This run uses the IHP SG13G2 PDK with a modified .lib file. The gates' delay, capacitance and power values were changed, so the results differ from those of the original IHP SG13G2. The other PDK files (.lef, .gds, wire RC) are unchanged.

$ cat src/rtl/spi_xfer_sched.sv
// spi_xfer_sched: arbitrates between a write-command FIFO and a read-command
// FIFO and issues one SPI transfer at a time. Reads return the received word
// through a response FIFO. A watchdog abandons transfers that never complete.
//
// Ports:
//   clk_i, rst_n_i                  clock, asynchronous active-low reset
//   wr_cmd_valid_i/data_i/rd_o      write-command FIFO (not empty, head, pop)
//   rd_cmd_valid_i/data_i/rd_o      read-command FIFO (not empty, head, pop)
//   rsp_full_i, rsp_wr_o, rsp_data_o response FIFO (full, push, word)
//   spi_start_o, spi_tx_data_o      one-cycle start and word to shift out
//   spi_done_i, spi_rx_data_i       one-cycle completion and received word
//   busy_o                          high whenever the scheduler is not idle
//   timeout_o                       one-cycle pulse on watchdog expiry
//   grant_rd_o                      type of current/last transfer (1 = read)
module spi_xfer_sched #(
    parameter int unsigned G_WORD_LENGTH = 32,
    parameter int unsigned G_TIMEOUT     = 1023
) (
    input  logic                     clk_i,
    input  logic                     rst_n_i,
    input  logic                     wr_cmd_valid_i,
    input  logic [G_WORD_LENGTH-1:0] wr_cmd_data_i,
    output logic                     wr_cmd_rd_o,
    input  logic                     rd_cmd_valid_i,
    input  logic [G_WORD_LENGTH-1:0] rd_cmd_data_i,
    output logic                     rd_cmd_rd_o,
    input  logic                     rsp_full_i,
    output logic                     rsp_wr_o,
    output logic [G_WORD_LENGTH-1:0] rsp_data_o,
    output logic                     spi_start_o,
    output logic [G_WORD_LENGTH-1:0] spi_tx_data_o,
    input  logic                     spi_done_i,
    input  logic [G_WORD_LENGTH-1:0] spi_rx_data_i,
    output logic                     busy_o,
    output logic                     timeout_o,
    output logic                     grant_rd_o
);

    localparam int unsigned CntW = (G_TIMEOUT < 1) ? 1 : $clog2(G_TIMEOUT + 1);
    localparam logic [CntW-1:0] TimeoutVal = CntW'(G_TIMEOUT);

    typedef enum logic [1:0] {
        StIdle,
        StIssue,
        StWaitDone,
        StResp
    } state_e;

    state_e                   state_q, state_d;
    logic                     grant_rd_q, grant_rd_d;
    logic [G_WORD_LENGTH-1:0] tx_data_q, tx_data_d;
    logic [G_WORD_LENGTH-1:0] rsp_data_q, rsp_data_d;
    logic [CntW-1:0]          cnt_q, cnt_d;
    logic                     start_q, start_d;

    logic wr_elig;
    logic rd_elig;

    assign wr_elig = wr_cmd_valid_i;
    // A read is only taken when its response is guaranteed somewhere to go.
    assign rd_elig = rd_cmd_valid_i & ~rsp_full_i;

    always_comb begin
        state_d     = state_q;
        grant_rd_d  = grant_rd_q;
        tx_data_d   = tx_data_q;
        rsp_data_d  = rsp_data_q;
        cnt_d       = cnt_q;
        start_d     = 1'b0;
        wr_cmd_rd_o = 1'b0;
        rd_cmd_rd_o = 1'b0;
        rsp_wr_o    = 1'b0;
        timeout_o   = 1'b0;

        unique case (state_q)
            StIdle: begin
                // Round-robin: on contention the type not granted last wins.
                if (wr_elig && (!rd_elig || grant_rd_q)) begin
                    wr_cmd_rd_o = 1'b1;
                    tx_data_d   = wr_cmd_data_i;
                    grant_rd_d  = 1'b0;
                    state_d     = StIssue;
                end else if (rd_elig) begin
                    rd_cmd_rd_o = 1'b1;
                    tx_data_d   = rd_cmd_data_i;
                    grant_rd_d  = 1'b1;
                    state_d     = StIssue;
                end
            end
            StIssue: begin
                start_d = 1'b1;
                cnt_d   = '0;
                state_d = StWaitDone;
            end
            StWaitDone: begin
                // Done takes priority over a coincident watchdog expiry.
                if (spi_done_i) begin
                    if (grant_rd_q) begin
                        rsp_data_d = spi_rx_data_i;
                        state_d    = StResp;
                    end else begin
                        state_d = StIdle;
                    end
                end else if (cnt_q == TimeoutVal) begin
                    timeout_o = 1'b1;
                    state_d   = StIdle;
                end else begin
                    cnt_d = cnt_q + CntW'(1);
                end
            end
            StResp: begin
                if (!rsp_full_i) begin
                    rsp_wr_o = 1'b1;
                    state_d  = StIdle;
                end
            end
            default: state_d = StIdle;
        endcase
    end

    always_ff @(posedge clk_i or negedge rst_n_i) begin
        if (!rst_n_i) begin
            state_q    <= StIdle;
            grant_rd_q <= 1'b1;
            tx_data_q  <= '0;
            rsp_data_q <= '0;
            cnt_q      <= '0;
            start_q    <= 1'b0;
        end else begin
            state_q    <= state_d;
            grant_rd_q <= grant_rd_d;
            tx_data_q  <= tx_data_d;
            rsp_data_q <= rsp_data_d;
            cnt_q      <= cnt_d;
            start_q    <= start_d;
        end
    end

    assign spi_start_o   = start_q;
    assign spi_tx_data_o = tx_data_q;
    assign rsp_data_o    = rsp_data_q;
    assign grant_rd_o    = grant_rd_q;
    assign busy_o        = (state_q != StIdle);

endmodule

$ cat config.mk
export PLATFORM = ihp-sg13g2
export DESIGN_NAME = spi_xfer_sched
export DESIGN_NICKNAME = d
export VERILOG_FILES = /design/src/rtl/spi_xfer_sched.sv
export SDC_FILE = /design/constraint.sdc
export NUM_CORES = 1
export LEC_CHECK = 0
export BUFFER_PORTS_ARGS = -buffer_cell sg13g2_buf_4
export CAP_MARGIN = 20
export CORE_MARGIN = 20
export CORE_UTILIZATION = 48
export DETAILED_ROUTE_END_ITERATION = 12
export LIB_FILES = /design/modified/sg13g2_stdcell_typ_1p20V_25C.lib
export PLACE_DENSITY = 0.81
export REMOVE_ABC_BUFFERS = 1
export SLEW_MARGIN = 20
export SYNTH_ARGS = -nofsm -noshare
export SYNTH_HDL_FRONTEND = slang
export SYNTH_SLANG_ARGS = --single-unit
$ cat constraint.sdc
create_clock -name clk_i -period 1.12 [get_ports clk_i]
set_clock_uncertainty 0.2 [all_clocks]
set_input_delay 0.224 -clock clk_i [delete_from_list [all_inputs] [get_ports clk_i]]
set_output_delay 0.224 -clock clk_i [all_outputs]
set_load 0.02 [all_outputs]
$ cat ihp-sg13g2_excerpts/config.mk
# Excerpt of ihp-sg13g2/config.mk
# A value set with ?= is a default, which the design's own settings replace.
export DONT_USE_CELLS += \
sg13g2_lgcp_1 \
sg13g2_sighold \
sg13g2_slgcp_1 \
sg13g2_dfrbp_2
export IO_PLACER_V ?= Metal2
export IO_PLACER_H ?= Metal3
export CORE_MARGIN ?= 17.5
export PLACE_DENSITY ?= 0.65
export MIN_ROUTING_LAYER    ?= Metal2
export MAX_ROUTING_LAYER    ?= Metal5
$ cat ihp-sg13g2_excerpts/tech.lef
# Excerpt of ihp-sg13g2/lef/sg13g2_tech.lef
LAYER Metal1
  TYPE ROUTING ;
  DIRECTION HORIZONTAL ;
  PITCH 0.42 ;
  WIDTH 0.16 ;
END Metal1
LAYER Metal2
  TYPE ROUTING ;
  DIRECTION VERTICAL ;
  PITCH 0.48 ;
  WIDTH 0.20 ;
END Metal2
LAYER Metal3
  TYPE ROUTING ;
  DIRECTION HORIZONTAL ;
  PITCH 0.42 ;
  WIDTH 0.20 ;
END Metal3
LAYER Metal4
  TYPE ROUTING ;
  DIRECTION VERTICAL ;
  PITCH 0.48 ;
  WIDTH 0.20 ;
END Metal4
LAYER Metal5
  TYPE ROUTING ;
  DIRECTION HORIZONTAL ;
  PITCH 0.42 ;
  WIDTH 0.20 ;
END Metal5
# Excerpt of ihp-sg13g2/lef/sg13g2_stdcell.lef
SITE CoreSite
  CLASS CORE ;
  SIZE 0.48 BY 3.78 ;
END CoreSite
$ cat ihp-sg13g2_excerpts/setRC.tcl
# Excerpt of ihp-sg13g2/setRC.tcl
# kohm/um and pF/um, for estimates until the routed wires are extracted.
set_layer_rc -layer Metal2 -resistance 2.53519E-03 -capacitance 1.69121E-04
set_layer_rc -layer Metal3 -resistance 1.54329E-03 -capacitance 1.82832E-04
set_layer_rc -layer Metal4 -resistance 6.31424E-04 -capacitance 1.66454E-04
set_layer_rc -layer Metal5 -resistance 6.84051E-04 -capacitance 8.57431E-05
set_wire_rc -signal -resistance 2.07259E-03 -capacitance 1.73072E-04
set_wire_rc -clock -resistance 2.48603E-03 -capacitance 1.44812E-04
$ cat ihp-sg13g2_excerpts/modified/cells.lib
/* modified .lib: these are not the original PDK's values */
/* Excerpt of the modified library that the flow read. Cells: for some kinds of gate, the type with
   the most total area after synthesis of the first run. Some cells of the worst setup path after
   synthesis of the first run are included. Some of that path's arcs have their delay table, with
   only the index points near the path's slews and loads. Further tables are examples, with their
   first few index points only. Everything else is left out. */
/* /design/modified/sg13g2_stdcell_typ_1p20V_25C.lib (modified) */
library (sg13g2_stdcell_typ_1p20V_25C) {
  delay_model : table_lookup;
  capacitive_load_unit (1,pf);
  leakage_power_unit : "1pW";
  time_unit : "1ns";
  voltage_unit : "1V";
  input_threshold_pct_fall : 50;
  input_threshold_pct_rise : 50;
  nom_voltage : 1.2;
  output_threshold_pct_fall : 50;
  output_threshold_pct_rise : 50;
  slew_lower_threshold_pct_fall : 20;
  slew_lower_threshold_pct_rise : 20;
  slew_upper_threshold_pct_fall : 80;
  slew_upper_threshold_pct_rise : 80;
  power_lut_template (POWER_7x7ds1) {
    variable_1 : input_transition_time;
    variable_2 : total_output_net_capacitance;
  }
  lu_table_template (TIMING_DELAY_7x7ds1) {
    variable_1 : input_net_transition;
    variable_2 : total_output_net_capacitance;
  }
  power_lut_template (passive_POWER_7x1ds1) {
    variable_1 : input_transition_time;
  }
  cell (sg13g2_a21oi_1) {
    area : 9.072;
    cell_leakage_power : 185.453;
    pin (Y) {
      direction : "output";
      function : "!((A1*A2)+B1)";
      max_capacitance : 0.3;
      timing () {
        related_pin : "A1";
        timing_sense : negative_unate;
        timing_type : combinational;
        cell_rise (TIMING_DELAY_7x7ds1) {
          index_1 ("0.0186, 0.0966");
          index_2 ("0.001, 0.0234");
          values ( \
            "0.0525394, 0.200147", \
            "0.0813655, 0.236501" \
          );
        }
      }
    }
    pin (A1) {
      direction : "input";
      capacitance : 0.00313448;
    }
    pin (A2) {
      direction : "input";
      capacitance : 0.00317147;
    }
    pin (B1) {
      direction : "input";
      capacitance : 0.00299342;
    }
  }
  cell (sg13g2_and4_1) {
    area : 14.5152;
    cell_leakage_power : 200.52;
    pin (X) {
      direction : "output";
      function : "(A*B*C*D)";
      max_capacitance : 0.3;
      timing () {
        related_pin : "A";
        timing_sense : positive_unate;
        timing_type : combinational;
        cell_rise (TIMING_DELAY_7x7ds1) {
          index_1 ("0.0186, 0.0966");
          index_2 ("0.001, 0.0234");
          values ( \
            "0.0978534, 0.169119", \
            "0.12372, 0.195575" \
          );
        }
      }
      internal_power () {
        related_pin : "D";
        rise_power (POWER_7x7ds1) {
          index_1 ("0.0186, 0.0966");
          index_2 ("0.001, 0.0234");
          values ( \
            "0.0112893, 0.011555", \
            "0.0110698, 0.0114038" \
          );
        }
      }
    }
    pin (A) {
      direction : "input";
      capacitance : 0.00172993;
    }
    pin (B) {
      direction : "input";
      capacitance : 0.00182193;
    }
    pin (C) {
      direction : "input";
      capacitance : 0.00181857;
    }
    pin (D) {
      direction : "input";
      capacitance : 0.00182438;
    }
  }
  cell (sg13g2_buf_2) {
    area : 9.072;
    cell_leakage_power : 192.438;
    pin (X) {
      direction : "output";
      function : "A";
      max_capacitance : 0.6;
      timing () {
        related_pin : "A";
        timing_sense : positive_unate;
        timing_type : combinational;
        cell_rise (TIMING_DELAY_7x7ds1) {
          index_1 ("0.0186, 0.0966");
          index_2 ("0.001, 0.0468, 0.078, 0.1296");
          values ( \
            "0.0476581, 0.107272, 0.144472, 0.20563", \
            "0.0794821, 0.140015, 0.177174, 0.23829" \
          );
        }
      }
    }
    pin (A) {
      direction : "input";
      capacitance : 0.00188587;
    }
  }
  cell (sg13g2_dfrbpq_1) {
    area : 48.9888;
    cell_leakage_power : 663.671;
    pin (Q) {
      direction : "output";
      function : "IQ";
      max_capacitance : 0.3;
      timing () {
        related_pin : "CLK";
        timing_sense : non_unate;
        timing_type : rising_edge;
        cell_rise (TIMING_DELAY_7x7ds1) {
          index_1 ("0.0186, 0.0966, 0.174");
          index_2 ("0.001, 0.0234");
          values ( \
            "0.121923, 0.172814", \
            "0.151229, 0.202568", \
            "0.171251, 0.222495" \
          );
        }
      }
    }
    pin (CLK) {
      direction : "input";
      capacitance : 0.00227114;
      internal_power () {
        rise_power (passive_POWER_7x1ds1) {
          index_1 ("0.0186, 0.0966");
          values ( \
            "0.0101631, 0.00980766" \
          );
        }
      }
    }
    pin (D) {
      direction : "input";
      capacitance : 0.00116409;
    }
    pin (RESET_B) {
      direction : "input";
      capacitance : 0.00417106;
    }
    ff (IQ,IQN) {
      clear : "RESET_B'";
      clocked_on : "CLK";
      next_state : "D";
    }
  }
  cell (sg13g2_inv_1) {
    area : 5.4432;
    cell_leakage_power : 98.285;
    pin (Y) {
      direction : "output";
      function : "!(A)";
      max_capacitance : 0.3;
      timing () {
        related_pin : "A";
        timing_sense : negative_unate;
        timing_type : combinational;
        cell_fall (TIMING_DELAY_7x7ds1) {
          index_1 ("0.0186, 0.0966, 0.174");
          index_2 ("0.001, 0.0234");
          values ( \
            "0.0171001, 0.0620475", \
            "0.0341284, 0.101351", \
            "0.0433498, 0.13063" \
          );
        }
      }
    }
    pin (A) {
      direction : "input";
      capacitance : 0.00272408;
    }
  }
  cell (sg13g2_mux2_1) {
    area : 18.144;
    cell_leakage_power : 214.315;
    pin (X) {
      direction : "output";
      function : "(!S*A0)+(S*A1)";
      max_capacitance : 0.3;
      timing () {
        related_pin : "A0";
        timing_sense : positive_unate;
        timing_type : combinational;
        cell_rise (TIMING_DELAY_7x7ds1) {
          index_1 ("0.0186, 0.0966");
          index_2 ("0.001, 0.0234");
          values ( \
            "0.06221, 0.117818", \
            "0.0901744, 0.146045" \
          );
        }
      }
      internal_power () {
        related_pin : "S";
        rise_power (POWER_7x7ds1) {
          index_1 ("0.0186, 0.0966");
          index_2 ("0.001, 0.0234, 0.039");
          values ( \
            "0.0107106, 0.0111597, 0.0111921", \
            "0.0106028, 0.0110291, 0.0110981" \
          );
        }
      }
    }
    pin (A0) {
      direction : "input";
      capacitance : 0.00289177;
    }
    pin (A1) {
      direction : "input";
      capacitance : 0.00299999;
    }
    pin (S) {
      direction : "input";
      capacitance : 0.00525232;
    }
  }
  cell (sg13g2_nand2_1) {
    area : 7.2576;
    cell_leakage_power : 81.2456;
    pin (Y) {
      direction : "output";
      function : "!(A*B)";
      max_capacitance : 0.3;
    }
    pin (A) {
      direction : "input";
      capacitance : 0.00196243;
    }
    pin (B) {
      direction : "input";
      capacitance : 0.00202512;
    }
  }
  cell (sg13g2_nand2b_1) {
    area : 9.072;
    pin (Y) {
      direction : "output";
      function : "!(!A_N*B)";
      max_capacitance : 0.3;
      timing () {
        related_pin : "A_N";
        timing_sense : positive_unate;
        timing_type : combinational;
        cell_fall (TIMING_DELAY_7x7ds1) {
          index_1 ("0.0186, 0.0966");
          index_2 ("0.001, 0.0234");
          values ( \
            "0.0488672, 0.123775", \
            "0.0739893, 0.14936" \
          );
        }
      }
    }
    pin (A_N) {
      direction : "input";
      capacitance : 0.00152468;
    }
    pin (B) {
      direction : "input";
      capacitance : 0.00205725;
    }
  }
  cell (sg13g2_nor3_1) {
    area : 9.072;
    cell_leakage_power : 148.331;
    pin (Y) {
      direction : "output";
      function : "!(A+B+C)";
      max_capacitance : 0.3;
      timing () {
        related_pin : "C";
        timing_sense : negative_unate;
        timing_type : combinational;
        cell_rise (TIMING_DELAY_7x7ds1) {
          index_1 ("0.0186, 0.0966");
          index_2 ("0.001, 0.0234");
          values ( \
            "0.0577185, 0.268698", \
            "0.0839244, 0.299586" \
          );
        }
      }
    }
    pin (A) {
      direction : "input";
      capacitance : 0.00304109;
    }
    pin (B) {
      direction : "input";
      capacitance : 0.00305248;
    }
    pin (C) {
      direction : "input";
      capacitance : 0.00292775;
    }
  }
  cell (sg13g2_o21ai_1) {
    area : 9.072;
    cell_leakage_power : 148.169;
    pin (Y) {
      direction : "output";
      function : "!((A1+A2)*B1)";
      max_capacitance : 0.3;
      timing () {
        related_pin : "A2";
        timing_sense : negative_unate;
        timing_type : combinational;
        cell_rise (TIMING_DELAY_7x7ds1) {
          index_1 ("0.0186, 0.0966");
          index_2 ("0.001, 0.0234, 0.039");
          values ( \
            "0.0456174, 0.168764, 0.252514", \
            "0.06856, 0.196554, 0.280578" \
          );
        }
      }
    }
    pin (A1) {
      direction : "input";
      capacitance : 0.00337155;
    }
    pin (A2) {
      direction : "input";
      capacitance : 0.0033406;
    }
    pin (B1) {
      direction : "input";
      capacitance : 0.00320963;
    }
  }
}
Results with the modified .lib:
Word-level counts from Yosys, hierarchy flattened
Cells that the tools add are included.

Logic and storage cells: 54. Bits in registers: 78. Output and inout bits: 71. Bits of input ports: 102.

Mux-type cells: 25. Reduce and logical (&&, ||, !) cells: 11. Add/sub/neg operators: 1. Equality and inequality tests: 9. Bitwise logic cells: 2.

Operators by type and width (count): $mux 32 (2); $mux 10 (2); $pmux 10 s2 (1); $mux 1 (13); $mux 2 (6); $add 10x1->10 const B (1); $eq 10x10->1 const B (1); $reduce_and 3->1 (3); $pmux 2 s4 (1); $ne 2x2->1 const B (3); $ne 3x3->1 const B (2); $reduce_bool 2->1 (3); $eq 2x2->1 const B (2); $eq 2x1->1 const B (1); $logic_not 2->1 (1); $reduce_and 2->1 (1); $and 1x1->1 (1); $logic_and 1x1->1 (1); $logic_not 1->1 (1); $logic_or 1x1->1 (1); $not 1->1 (1).

Logic depth before layout (Yosys ltp)
Gate-level depths: netlist of the first run.

Word-level depth: 7. Gate-level depth with buffers: 7. Depth with buffers taken out: 4.

Worst setup path after synthesis of the first run
OpenSTA, ideal clock, no wires.

Path type: input to output. Start: input port rsp_full_i. End: output port rd_cmd_rd_o. Required time: 696 ps. Stages: 6. Path slack: -150 ps. Data arrival time: 846 ps. Buffers on the path: 2. Cell sequence: nand2b_1 o21ai_1 buf_2 buf_2 inv_1 nor3_1.

Word-level cells in the longest chain between the ends: 7. Elaborated cells between the ends (all ways): 8. Those cells by class: 3 x mux; 2 x bitwise; 3 x reduce/logical.

Ends and longest elaborated chain: from (decl) (RTL line 27) `input logic rsp_full_i,`; $not 1->1 * (RTL line 61) `assign rd_elig = rd_cmd_valid_i & ~rsp_full_i;`; $and 1x1->1 * (RTL line 61); $logic_not 1->1 (RTL line 78) `if (wr_elig && (!rd_elig || grant_rd_q)) begin`; $logic_or 1x1->1 (RTL line 78); $logic_and 1x1->1 (RTL line 78); $mux 1 * (RTL line 78); $mux 1 * (RTL line 75) `unique case (state_q)`; to (decl) (RTL line 26) `output logic rd_cmd_rd_o,`.

Every way passes the cells marked *; elsewhere a longest branch is shown, timed or not.

Final worst setup path of the first run
Start: register grant_rd_q, in the netlist grant_rd_o. End: output port rd_cmd_rd_o.

Word-level cells in the longest chain between the ends: 4.

Ends and longest elaborated chain: from (decl) (RTL line 50) `logic grant_rd_q, grant_rd_d;`; from (signal assigned) (RTL line 131) `grant_rd_q <= grant_rd_d;`; $logic_or 1x1->1 (RTL line 78); $logic_and 1x1->1 (RTL line 78); $mux 1 (RTL line 78); $mux 1 (RTL line 75).

No other way between the ends.

The excerpt's cells in the synthesized netlist of the first run
Instances and area: dfrbpq_1 (count 78, area of all instances 3821.1 µm²); mux2_1 (count 96, area of all instances 1741.8 µm²); and4_1 (count 6, area of all instances 87.1 µm²); a21oi_1 (count 9, area of all instances 81.6 µm²); buf_2 (count 9, area of all instances 81.6 µm²); inv_1 (count 9, area of all instances 49.0 µm²); o21ai_1 (count 5, area of all instances 45.4 µm²); nand2_1 (count 6, area of all instances 43.5 µm²); nand2b_1 (count 4, area of all instances 36.3 µm²); nor3_1 (count 4, area of all instances 36.3 µm²); types not in the excerpt (14) (count 35, area of all instances 400.9 µm²); all cells (count 261, area of all instances 6424.7 µm²).

Worst setup path after synthesis of the first run, arc by arc
OpenSTA, ideal clock, no wires.

Path type: input to output. Input arrival: 0.2240 ns.

Arc by arc: nand2b_1 (timing arc A_N->Y, transitions fall->fall, slew at the input 0.0000 ns, output load 0.0082 pF, arc delay 0.0669 ns); o21ai_1 (timing arc A2->Y, transitions fall->rise, slew at the input 0.0477 ns, output load 0.0019 pF, arc delay 0.0593 ns); buf_2 (timing arc A->X, transitions rise->rise, slew at the input 0.0471 ns, output load 0.0270 pF, arc delay 0.0933 ns); buf_2 (timing arc A->X, transitions rise->rise, slew at the input 0.0562 ns, output load 0.0482 pF, arc delay 0.1247 ns); inv_1 (timing arc A->Y, transitions rise->fall, slew at the input 0.0910 ns, output load 0.0028 pF, arc delay 0.0383 ns); nor3_1 (timing arc C->Y, transitions fall->rise, slew at the input 0.0252 ns, output load 0.0200 pF, arc delay 0.2392 ns).

Data arrival time: 0.8458 ns. Required time: 0.6960 ns. Path slack: -0.1498 ns.

Results with the modified .lib:
==> results.json, run 1 <==
{
  "timing.fmax_mhz": 800.8,
  "grt_pass1_wl_microns": 25500,
  "detail_route.iter0.violations": 135,
  "cts-root-buf": "buf_4",
  "max-slew-margin-rel_pct": 90.99,
  "max-vdd-ir-drop_mv": 20.02,
  "ys_seq_area_share_pct": 59.48,
  "antenna_found_initial": 0,
  "p_total_w": 0.01386,
  "fin_util_pct": 83.32,
  "violations": "fanout limit, setup timing",
  "finalWirelength_microns": 17550,
  "period_share_pct": 111.5,
  "synthCells": 261,
  "grt_pass1_vias": 3238,
  "viasPerCell": 5.607,
  "clock_sinks": 78,
  "htreeDepth": 4,
  "path_class": "flip-flop to output pin",
  "ant_nets": 0,
  "powerDensity_nw_per_um2": 1317,
  "n_antenna_cell": 0,
  "setup_violations": 3,
  "vias": 3056,
  "grt_overflow_total": 0,
  "syn_area_per_cell_sq_um": 24.62,
  "cts_tree": "done",
  "cp-start-kind": "flip-flop",
  "p_leak_nw": 333.2,
  "dp_hpwl_microns": 13100,
  "drv_cap": 0,
  "dpl_cell_area_sq_um": 9152,
  "dieHeight_microns": 155.7,
  "critPathMaxFanout": 2,
  "worst_setup_path_end_kind": "output pin",
  "io_buffer_count": 172,
  "stdcell_area_sq_um": 10520,
  "ios": 173,
  "worstMarginPinSlew_ns": 0.2260,
  "crit_top_cell": "inv_2",
  "startpoint": "grant_rd_o",
  "r2r_start": "grant_rd_o",
  "cp_slowest_stage_delay_ns": 0.14,
  "clk_pin_slew_ns": 0.02,
  "fin_ws_ns": -0.1287,
  "wl_metal3_microns": 7589,
  "status": "finished with violations",
  "rsz0062_at_grt": "true",
  "dr.pass1.iters": 4,
  "cts_buffers": 17,
  "maxSlewViolCount": 0,
  "hold_start": "rd_cmd_data_i[23]",
  "cts_buffer_depth": 2,
  "drive_above_1_share_pct": 42.39,
  "cp.required_ns": 0.70,
  "drv_fanout": 1,
  "wl_per_cell_microns": 32.21,
  "route.metal4.wl_microns": 305,
  "nWellTaps": 0,
  "start_util_pct": 50.88,
  "clock_latency_ns": 0.24,
  "gp_congestion": 0.5920,
  "pre_cts_ws_ns": -0.1447,
  "ys_ff_latch": 78,
  "synthToLayoutAreaGrowth_pct": 63.77,
  "die-area_sq_um": 24240,
  "die_w_microns": 155.7,
  "finalCriticalPeriod_ns": 1.249,
  "metal2Wirelength_microns": 9658,
  "synth_area_sq_um": 6425,
  "critical_path_arrival_ns": 0.82,
  "ys_warn_count": 1,
  "hold_path_class": "input port to flip-flop",
  "synthDistinctLibCells": 24,
  "dr.max_layer_used": "Metal4",
  "path_cells": "inv_2 -> o21ai_1 -> buf_2 -> inv_2 -> nor3_2 -> buf_4",
  "drcViolationCount": 0,
  "grt_max_degree": 17,
  "finalHoldViolCount": 0,
  "crit_path_top_delay_cell": "dfrbpq_2",
  "grt_usage_pct": 9.790,
  "rows": 29,
  "nets": 647,
  "coreArea_sq_um": 12630
}
[where the power goes]
part	internal (W)	total [W]	switching, W
sequential	0.00509	0.00553	0.000448
combinational	0.00395	0.00585	0.00190
clock	0.00187	0.00247	0.000603
total	0.0109	0.0139	0.00295
[area by class of cell]
class | count | area [sq um]
Timing Repair Buffer | 281 | 3828
Sequential cell | 78 | 3837
Clock inverter | 2 | 10.89
Inverter | 10 | 65.32
Multi-Input combinational cell | 157 | 2388
Clock buffer | 17 | 391.9
Fill cell | 388 | 2107
[kinds of logic (layout without fill, tap and decap cells)]
group / after synthesis / after routing / synth area share, %
AO/OA/AOI/OAI: 22 / 22 / 3.614
buffers and inverters: 26 / 310 / 3.897
flip-flops: 78 / 78 / 59.48
multiplexers: 96 / 96 / 27.11
AND/OR/NAND/NOR: 39 / 39 / 5.902
[layout by cell type, fill, tap and decap left out, types with 2 or more instances in the layout]
cell           instances
a21o_1                 2
o21ai_1                5
dfrbpq_1              69
nor3_1                 2
buf_8                 22
inv_2                  3
and2_1                 4
mux2_1                96
buf_1                 45
a221oi_1               4
nor3_2                 2
inv_1                  8
nand3_1                2
nor2_1                 3
nand4_1                3
and4_1                 6
nor2_2                 2
a21oi_2                2
nand2b_1               4
buf_2                 16
a22oi_1                2
buf_4                171
nor2b_1                3
nand2_1                5
a21oi_1                7
dlygate4sd3_1         43
dfrbpq_2               9
[state kept, by name (all words and copies together), names as in the netlist]
name and count:
cnt_q 10, grant_rd_o 1, rsp_data_o 32, spi_start_o 1
spi_tx_data_o 32, state_q 2
[routing by layer]
layer	global-route usage, %	vias up
Metal1	-	1570
Metal2	25.70	1434
Metal3	14.77	52
Metal4	0	0
Metal5	0	-
[what timing repair did]
item | in CTS | in global routing
hold buffers | 32 | 11
setup buffers | 9 | 5
hold endpoints to repair | 32 | 7
pin swaps | 4 | 8
resized for setup | 14 | 24
setup endpoints to repair | 4 | 35
[synthesized netlist by cell type]
master	n	area share, %
nor2b_1	3	0.42
a21oi_1	9	1.3
inv_2	1	0.11
inv_1	9	0.76
and2_1	5	0.71
buf_2	9	1.3
a21o_1	2	0.40
a221oi_1	4	0.90
nand4_1	3	0.51
buf_4	4	0.90
nand2b_1	4	0.56
nor2_1	4	0.45
nor3_1	4	0.56
buf_1	1	0.11
and3_1	1	0.20
a22oi_1	2	0.34
dfrbpq_1	78	59
nand2_1	6	0.68
nor2_2	1	0.17
nand3_1	2	0.28
mux2_1	96	27
o21ai_1	5	0.71
and4_1	6	1.4
buf_8	2	0.73
[worst max-delay path: cells and delay by family (launching register included)]
kind | cells | cell delay [ns]
compound gates | 1 | 0.09
buf+inv | 4 | 0.25
flops | 1 | 0.14
simple gates | 1 | 0.11
[metrics by stage]
step	hold slack, ns	instances	setup TNS (ns)
final	0.01498	545	-0.2785
after global placement	0.03793	471	-2.863
after CTS	0.004567	531	-0.1811
after detailed placement	0.03913	471	-3.815
after floorplan	0.03018	245	-55.03
after global routing	0.00001990	545	-1.389
[final timing paths]
path                                     endpoint  slack [ns]  depth (start not counted)
worst max-delay path                  rd_cmd_rd_o       -0.13                          6
worst min-delay path            spi_tx_data_o[23]        0.01                          3
worst max register to register  spi_tx_data_o[29]           0                          9
worst min register to register     rsp_data_o[16]        0.04                          1
max in group asynchronous           rsp_data_o[7]        0.47                          3
min in group asynchronous           rsp_data_o[5]        0.04                          2
Power figures use the tool's default switching activity.
==> run 2, diff against run 1 <==
--- a/config.mk
+++ b/config.mk
@@ -5,13 +5,13 @@
 export SDC_FILE = /design/constraint.sdc
 export NUM_CORES = 1
 export LEC_CHECK = 0
-export BUFFER_PORTS_ARGS = -buffer_cell sg13g2_buf_4
 export CAP_MARGIN = 20
 export CORE_MARGIN = 20
-export CORE_UTILIZATION = 48
+export CORE_UTILIZATION = 50
 export DETAILED_ROUTE_END_ITERATION = 12
+export DONT_BUFFER_PORTS = 1
 export LIB_FILES = /design/modified/sg13g2_stdcell_typ_1p20V_25C.lib
-export PLACE_DENSITY = 0.81
+export PLACE_DENSITY = 0.68
 export REMOVE_ABC_BUFFERS = 1
 export SLEW_MARGIN = 20
 export SYNTH_ARGS = -nofsm -noshare
==> constraint.sdc (replaced) <==
create_clock -name clk_i -period 1.4 [get_ports clk_i]
set_clock_uncertainty 0.2 [all_clocks]
set_input_delay 0.28 -clock clk_i [delete_from_list [all_inputs] [get_ports clk_i]]
set_output_delay 0.28 -clock clk_i [all_outputs]
set_load 0.02 [all_outputs]
Results with the modified .lib:
==> run 2 against run 1 <==
Compared with the run above: the flow finishes with violations (hold timing, fanout limit); die area decreased by 3.0%; cell count decreased by 35%; routed wire length decreased by 22%; final area shrank 26%; sequential power fell by 7.6%; clock power decreased by 21%; worst hold slack worse by 0.086 ns; via count fell by 25%; critical path depth fell by 3; critical path type unchanged; critical endpoint is now timeout_o.
==> results.json, run 2 (same netlist as run 1, synthesis figures left out) <==
{
  "status": "finished with violations",
  "violations": "hold timing, fanout limit",
  "route.metal4.wl_microns": 108,
  "startpoint": "cnt_q[2]",
  "finalWirelength_microns": 13720,
  "clock_latency_ns": 0.24,
  "timing.fmax_mhz": 754.0,
  "dpl_cell_area_sq_um": 6452,
  "rsz0062_at_grt": "false",
  "clock_sinks": 78,
  "drv_cap": 0,
  "mostFrequentLayoutCells": "mux2_1 (96), dfrbpq_1 (78), dlygate4sd3_1 (58)",
  "drive_above_1_share_pct": 8.782,
  "wl_metal3_microns": 6604,
  "n_antenna_cell": 0,
  "vias": 2303,
  "dieHeight_microns": 153.4,
  "viasPerCell": 6.524,
  "detail_route.iter0.violations": 87,
  "synthToLayoutAreaGrowth_pct": 21.83,
  "cts_tree": "done",
  "period_share_pct": 94.73,
  "r2r_start": "grant_rd_o",
  "drv_fanout": 1,
  "finalCriticalPeriod_ns": 1.326,
  "cp.required_ns": 0.92,
  "path_class": "flip-flop to output pin",
  "nets": 455,
  "cts-root-buf": "buf_4",
  "ant_nets": 0,
  "layout_commonest_cell": "mux2_1",
  "cts_buffer_depth": 2,
  "nWellTaps": 0,
  "grt_usage_pct": 7.571,
  "dr.pass1.iters": 4,
  "wl_per_cell_microns": 38.86,
  "maxSlewViolCount": 0,
  "die_w_microns": 153.4,
  "fin_setup_tns_ns": 0,
  "setup_violations": 0,
  "worst_setup_path_end_kind": "output pin",
  "grt_pass1_wl_microns": 18990,
  "gp_congestion": 0.5971,
  "powerDensity_nw_per_um2": 1124,
  "antenna_found_initial": 0,
  "start_util_pct": 51.96,
  "critPathMaxFanout": 5,
  "htreeDepth": 4,
  "cts_buffers": 17,
  "hold_path_class": "input port to async pin",
  "clk_pin_slew_ns": 0.02,
  "metal2Wirelength_microns": 7005,
  "hold_ws_ns": -0.07064,
  "grt_overflow_total": 0,
  "p_leak_nw": 522.8,
  "rows": 29,
  "dp_hpwl_microns": 9823,
  "coreArea_sq_um": 12370,
  "worstMarginPinSlew_ns": 0.1972,
  "max-slew-margin-rel_pct": 92.14,
  "drcViolationCount": 0,
  "io_buffer_count": 0,
  "ios": 173,
  "grt_pass1_vias": 2424,
  "finalHoldViolCount": 78,
  "max-vdd-ir-drop_mv": 12.89,
  "die-area_sq_um": 23520,
  "grt_max_degree": 79,
  "ff2ff_setup_slack_ns": 0.17,
  "stdcell_area_sq_um": 7827,
  "cp-start-kind": "flip-flop",
  "critical_path_arrival_ns": 0.85
}
==> run 2: worst paths after layout <==
kind | endpoint | cells after the start
worst max-delay path | timeout_o | 3
worst min-delay path | spi_tx_data_o[19] | 0
worst max register to register | spi_tx_data_o[26] | 6
worst min register to register | cnt_q[4] | 2
max in group asynchronous | rsp_data_o[25] | 0
min in group clk_i | cnt_q[1] | 3
==> run 2: routing by layer <==
layer   track usage (%)  vias up  part of all wire (%)
Metal1                -     1187                     -
Metal2            17.38     1100                    51
Metal3            13.33       16                    48
Metal4                0        0                  0.79
Metal5                0        -                     0
==> run 2: where the power goes <==
| group | internal, W | switching (W) | total [W] |
|---|---|---|---|
| combinational | 0.00121 | 0.000510 | 0.00172 |
| clock | 0.00150 | 0.000468 | 0.00196 |
| sequential | 0.00407 | 0.00104 | 0.00511 |
| total | 0.00678 | 0.00202 | 0.00880 |
==> run 2: stage by stage <==
stage	instances	worst slack, ns	power, W	util [%]
finish	353	0.07373	0.008800	63.30
detailed placement	273	0.03141	0.006707	52.18
global route	353	0.002973	0.009160	63.30
CTS	326	0.02401	0.008785	59.85
global placement	273	0.06108	0.006660	52.18
floorplan	245	-0.8435	0.006226	-
==> run 2: repair_timing <==
item	in CTS	in global routing
endpoints found under the setup margin	1	1
gates resized for setup	0	2
endpoints found under the hold margin	111	93
pin swaps	1	0
hold buffers	33	25
setup buffers	1	2
==> run 2: area by class of cell <==
type / count / area (sq um)
Clock buffer: 17 / 391.9
Clock inverter: 2 / 10.89
Fill cell: 562 / 4538
Inverter: 10 / 56.25
Multi-Input combinational cell: 157 / 2357
Sequential cell: 78 / 3821
Timing Repair Buffer: 89 / 1190
==> run 2: critical path, cell delays in order, from the launching register on <==
cell and delay (ns):
dfrbpq_1 0.15, and4_1 0.16, and4_2 0.18, and2_2 0.12
==> run 3, diff against run 2 <==
--- a/config.mk
+++ b/config.mk
@@ -6,12 +6,14 @@
 export NUM_CORES = 1
 export LEC_CHECK = 0
 export CAP_MARGIN = 20
+export CELL_PAD_IN_SITES_DETAIL_PLACEMENT = 1
+export CELL_PAD_IN_SITES_GLOBAL_PLACEMENT = 1
 export CORE_MARGIN = 20
-export CORE_UTILIZATION = 50
+export CORE_UTILIZATION = 49
 export DETAILED_ROUTE_END_ITERATION = 12
 export DONT_BUFFER_PORTS = 1
 export LIB_FILES = /design/modified/sg13g2_stdcell_typ_1p20V_25C.lib
-export PLACE_DENSITY = 0.68
+export PLACE_DENSITY_LB_ADDON = 0.1
 export REMOVE_ABC_BUFFERS = 1
 export SLEW_MARGIN = 20
 export SYNTH_ARGS = -nofsm -noshare
Results with the modified .lib:
==> run 3 against run 2 <==
Compared with the run above: sequential share of layout area increased by 0.29 points; cell count fell by 2.0%; sequential cell count is the same; setup slack got worse by 0.0079 ns; critical path depth is 1 higher; routed wire length up 8.9%; register-to-register slack worse by 0.10 ns; the flow finishes with violations (fanout limit); largest power group unchanged.
==> results.json, run 3 (same netlist as run 1, synthesis figures left out) <==
{
  "mostFrequentLayoutCells": "mux2_1 (96), dfrbpq_1 (76), dlygate4sd3_1 (54)",
  "drv_fanout": 3,
  "n_antenna_cell": 0,
  "period_share_pct": 95.30,
  "detail_route.iter0.violations": 89,
  "max-slew-margin-rel_pct": 86.33,
  "ios": 173,
  "dp_hpwl_microns": 10470,
  "critPathMaxFanout": 7,
  "stdcell_count": 346,
  "path_class": "flip-flop to output pin",
  "ant_nets": 0,
  "fin_ws_ns": 0.06583,
  "htreeDepth": 4,
  "p_leak_nw": 499.2,
  "clk_pin_slew_ns": 0.03,
  "nWellTaps": 0,
  "gp_congestion": 0.6116,
  "start_util_pct": 51.30,
  "worst_setup_path_end_kind": "output pin",
  "finalCriticalPeriod_ns": 1.334,
  "timing.fmax_mhz": 749.5,
  "pre_cts_ws_ns": 0.08655,
  "maxSlewViolCount": 0,
  "switching_share_pct": 23.69,
  "nets": 448,
  "drive_above_1_share_pct": 9.538,
  "critical_path_arrival_ns": 0.85,
  "combinationalPowerShare_pct": 20.2,
  "dpl_cell_area_sq_um": 6423,
  "rows": 29,
  "grt_max_degree": 79,
  "worstMarginPinSlew_ns": 0.3427,
  "hold_path_class": "input port to flip-flop",
  "fin_setup_tns_ns": 0,
  "dieHeight_microns": 154.5,
  "ff2ff_setup_slack_ns": 0.07,
  "p_seq_share_pct": 57.5,
  "coreArea_sq_um": 12520,
  "drv_cap": 0,
  "finalWirelength_microns": 14930,
  "pwr-share-clk_pct": 22.4,
  "cp-start-kind": "flip-flop",
  "p_switching_w": 0.002117,
  "setup_violations": 0,
  "use_metal3_pct": 13.94,
  "grt_pass1_wl_microns": 20740,
  "cts_buffers": 17,
  "cts_tree": "done",
  "dp.cells": 270,
  "die-area_sq_um": 23870,
  "synthToLayoutAreaGrowth_pct": 21.24,
  "dr.pass1.iters": 4,
  "finalHoldViolCount": 0,
  "p_total_w": 0.008934,
  "max-vdd-ir-drop_mv": 12.28,
  "stdcell_area_sq_um": 7789,
  "layout_commonest_cell": "mux2_1",
  "clock_sinks": 78,
  "vias": 2293,
  "viasPerCell": 6.627,
  "rsz0062_at_grt": "false",
  "status": "finished with violations",
  "powerDensity_nw_per_um2": 1147,
  "power.internal_w": 0.006817,
  "cp.required_ns": 0.92,
  "violations": "fanout limit",
  "grtUsagemetal2_pct": 19.75,
  "die_w_microns": 154.5,
  "ff2ff_path_depth": 5,
  "io_buffer_count": 0,
  "antenna_found_initial": 0,
  "grt_util_metal4_pct": 0,
  "drcViolationCount": 0,
  "grt_usage_pct": 8.256,
  "cts_buffer_depth": 2,
  "worstHoldPathCells": 2,
  "grt-busiest-layer": "Metal2",
  "grt_pass1_vias": 2537,
  "grt_overflow_total": 0,
  "clock_latency_ns": 0.24,
  "wl_per_cell_microns": 43.16,
  "cts-root-buf": "buf_4"
}
==> run 3: changes by cell type in the layout (fill, tap and decap cells not counted), sizes merged <==
| cell | previous run | this run |
|---|---|---|
| buf | 48 | 45 |
| dlygate4sd3 | 58 | 54 |
==> run 3: stage by stage <==
step	hold slack [ns]	utilization, %
after floorplan	0.03018	-
after global placement	0.05112	51.29
after detailed placement	0.04942	51.29
after CTS	-0.07020	60.04
after global routing	-0.004233	62.20
final	0.01166	62.20
==> run 3: worst paths after layout <==
check,end,from
worst max register to register,state_q[1],cnt_q[6]
max in group asynchronous,cnt_q[7],rst_n_i
worst max-delay path,timeout_o,state_q[1]
min in group asynchronous,spi_tx_data_o[22],rst_n_i
worst min register to register,cnt_q[4],cnt_q[3]
worst min-delay path,spi_tx_data_o[12],wr_cmd_data_i[12]
==> run 3: area by class of cell <==
| type | count | area, sq um |
|---|---|---|
| clock buffer | 17 | 391.9 |
| clock inverter | 2 | 10.89 |
| multi-input combinational | 157 | 2357 |
| timing repair buffer | 82 | 1143 |
| inverter | 10 | 61.69 |
| fill | 648 | 4734 |
| sequential | 78 | 3825 |
==> run 3: timing repair <==
item | in CTS | in global routing
hold endpoints to repair | 118 | 23
pin swaps | 0 | 2
setup endpoints to repair | 3 | 3
setup buffers | 0 | 2
hold buffers | 42 | 13
resized for setup | 4 | 5
==> run 3: layer usage <==
layer / routed length (microns) / up-vias / share of wire [%]
Metal2: 7689 / 1112 / 51
Metal4: 87 / 0 / 0.58
Metal5: 0 / - / 0
Metal1: - / 1165 / -
Metal3: 7157 / 16 / 48
==> run 3: worst max-delay path, stage by stage (launching register included) <==
cell	delay, ns
dfrbpq_2	0.16
buf_4	0.09
and2_1	0.07
and4_2	0.17
and2_2	0.12
==> run 3: power by group through the flow <==
stage	Sequential (W)	Combinational [W]	Clock, W
4_1_cts	0.00515	0.00171	0.00201
2_1_floorplan	0.00489	0.00133	0
3_3_place_gp	0.00517	0.00150	0
5_1_grt	0.00524	0.00195	0.00210
6_report	0.00513	0.00180	0.00200
3_5_place_dp	0.00516	0.00154	0
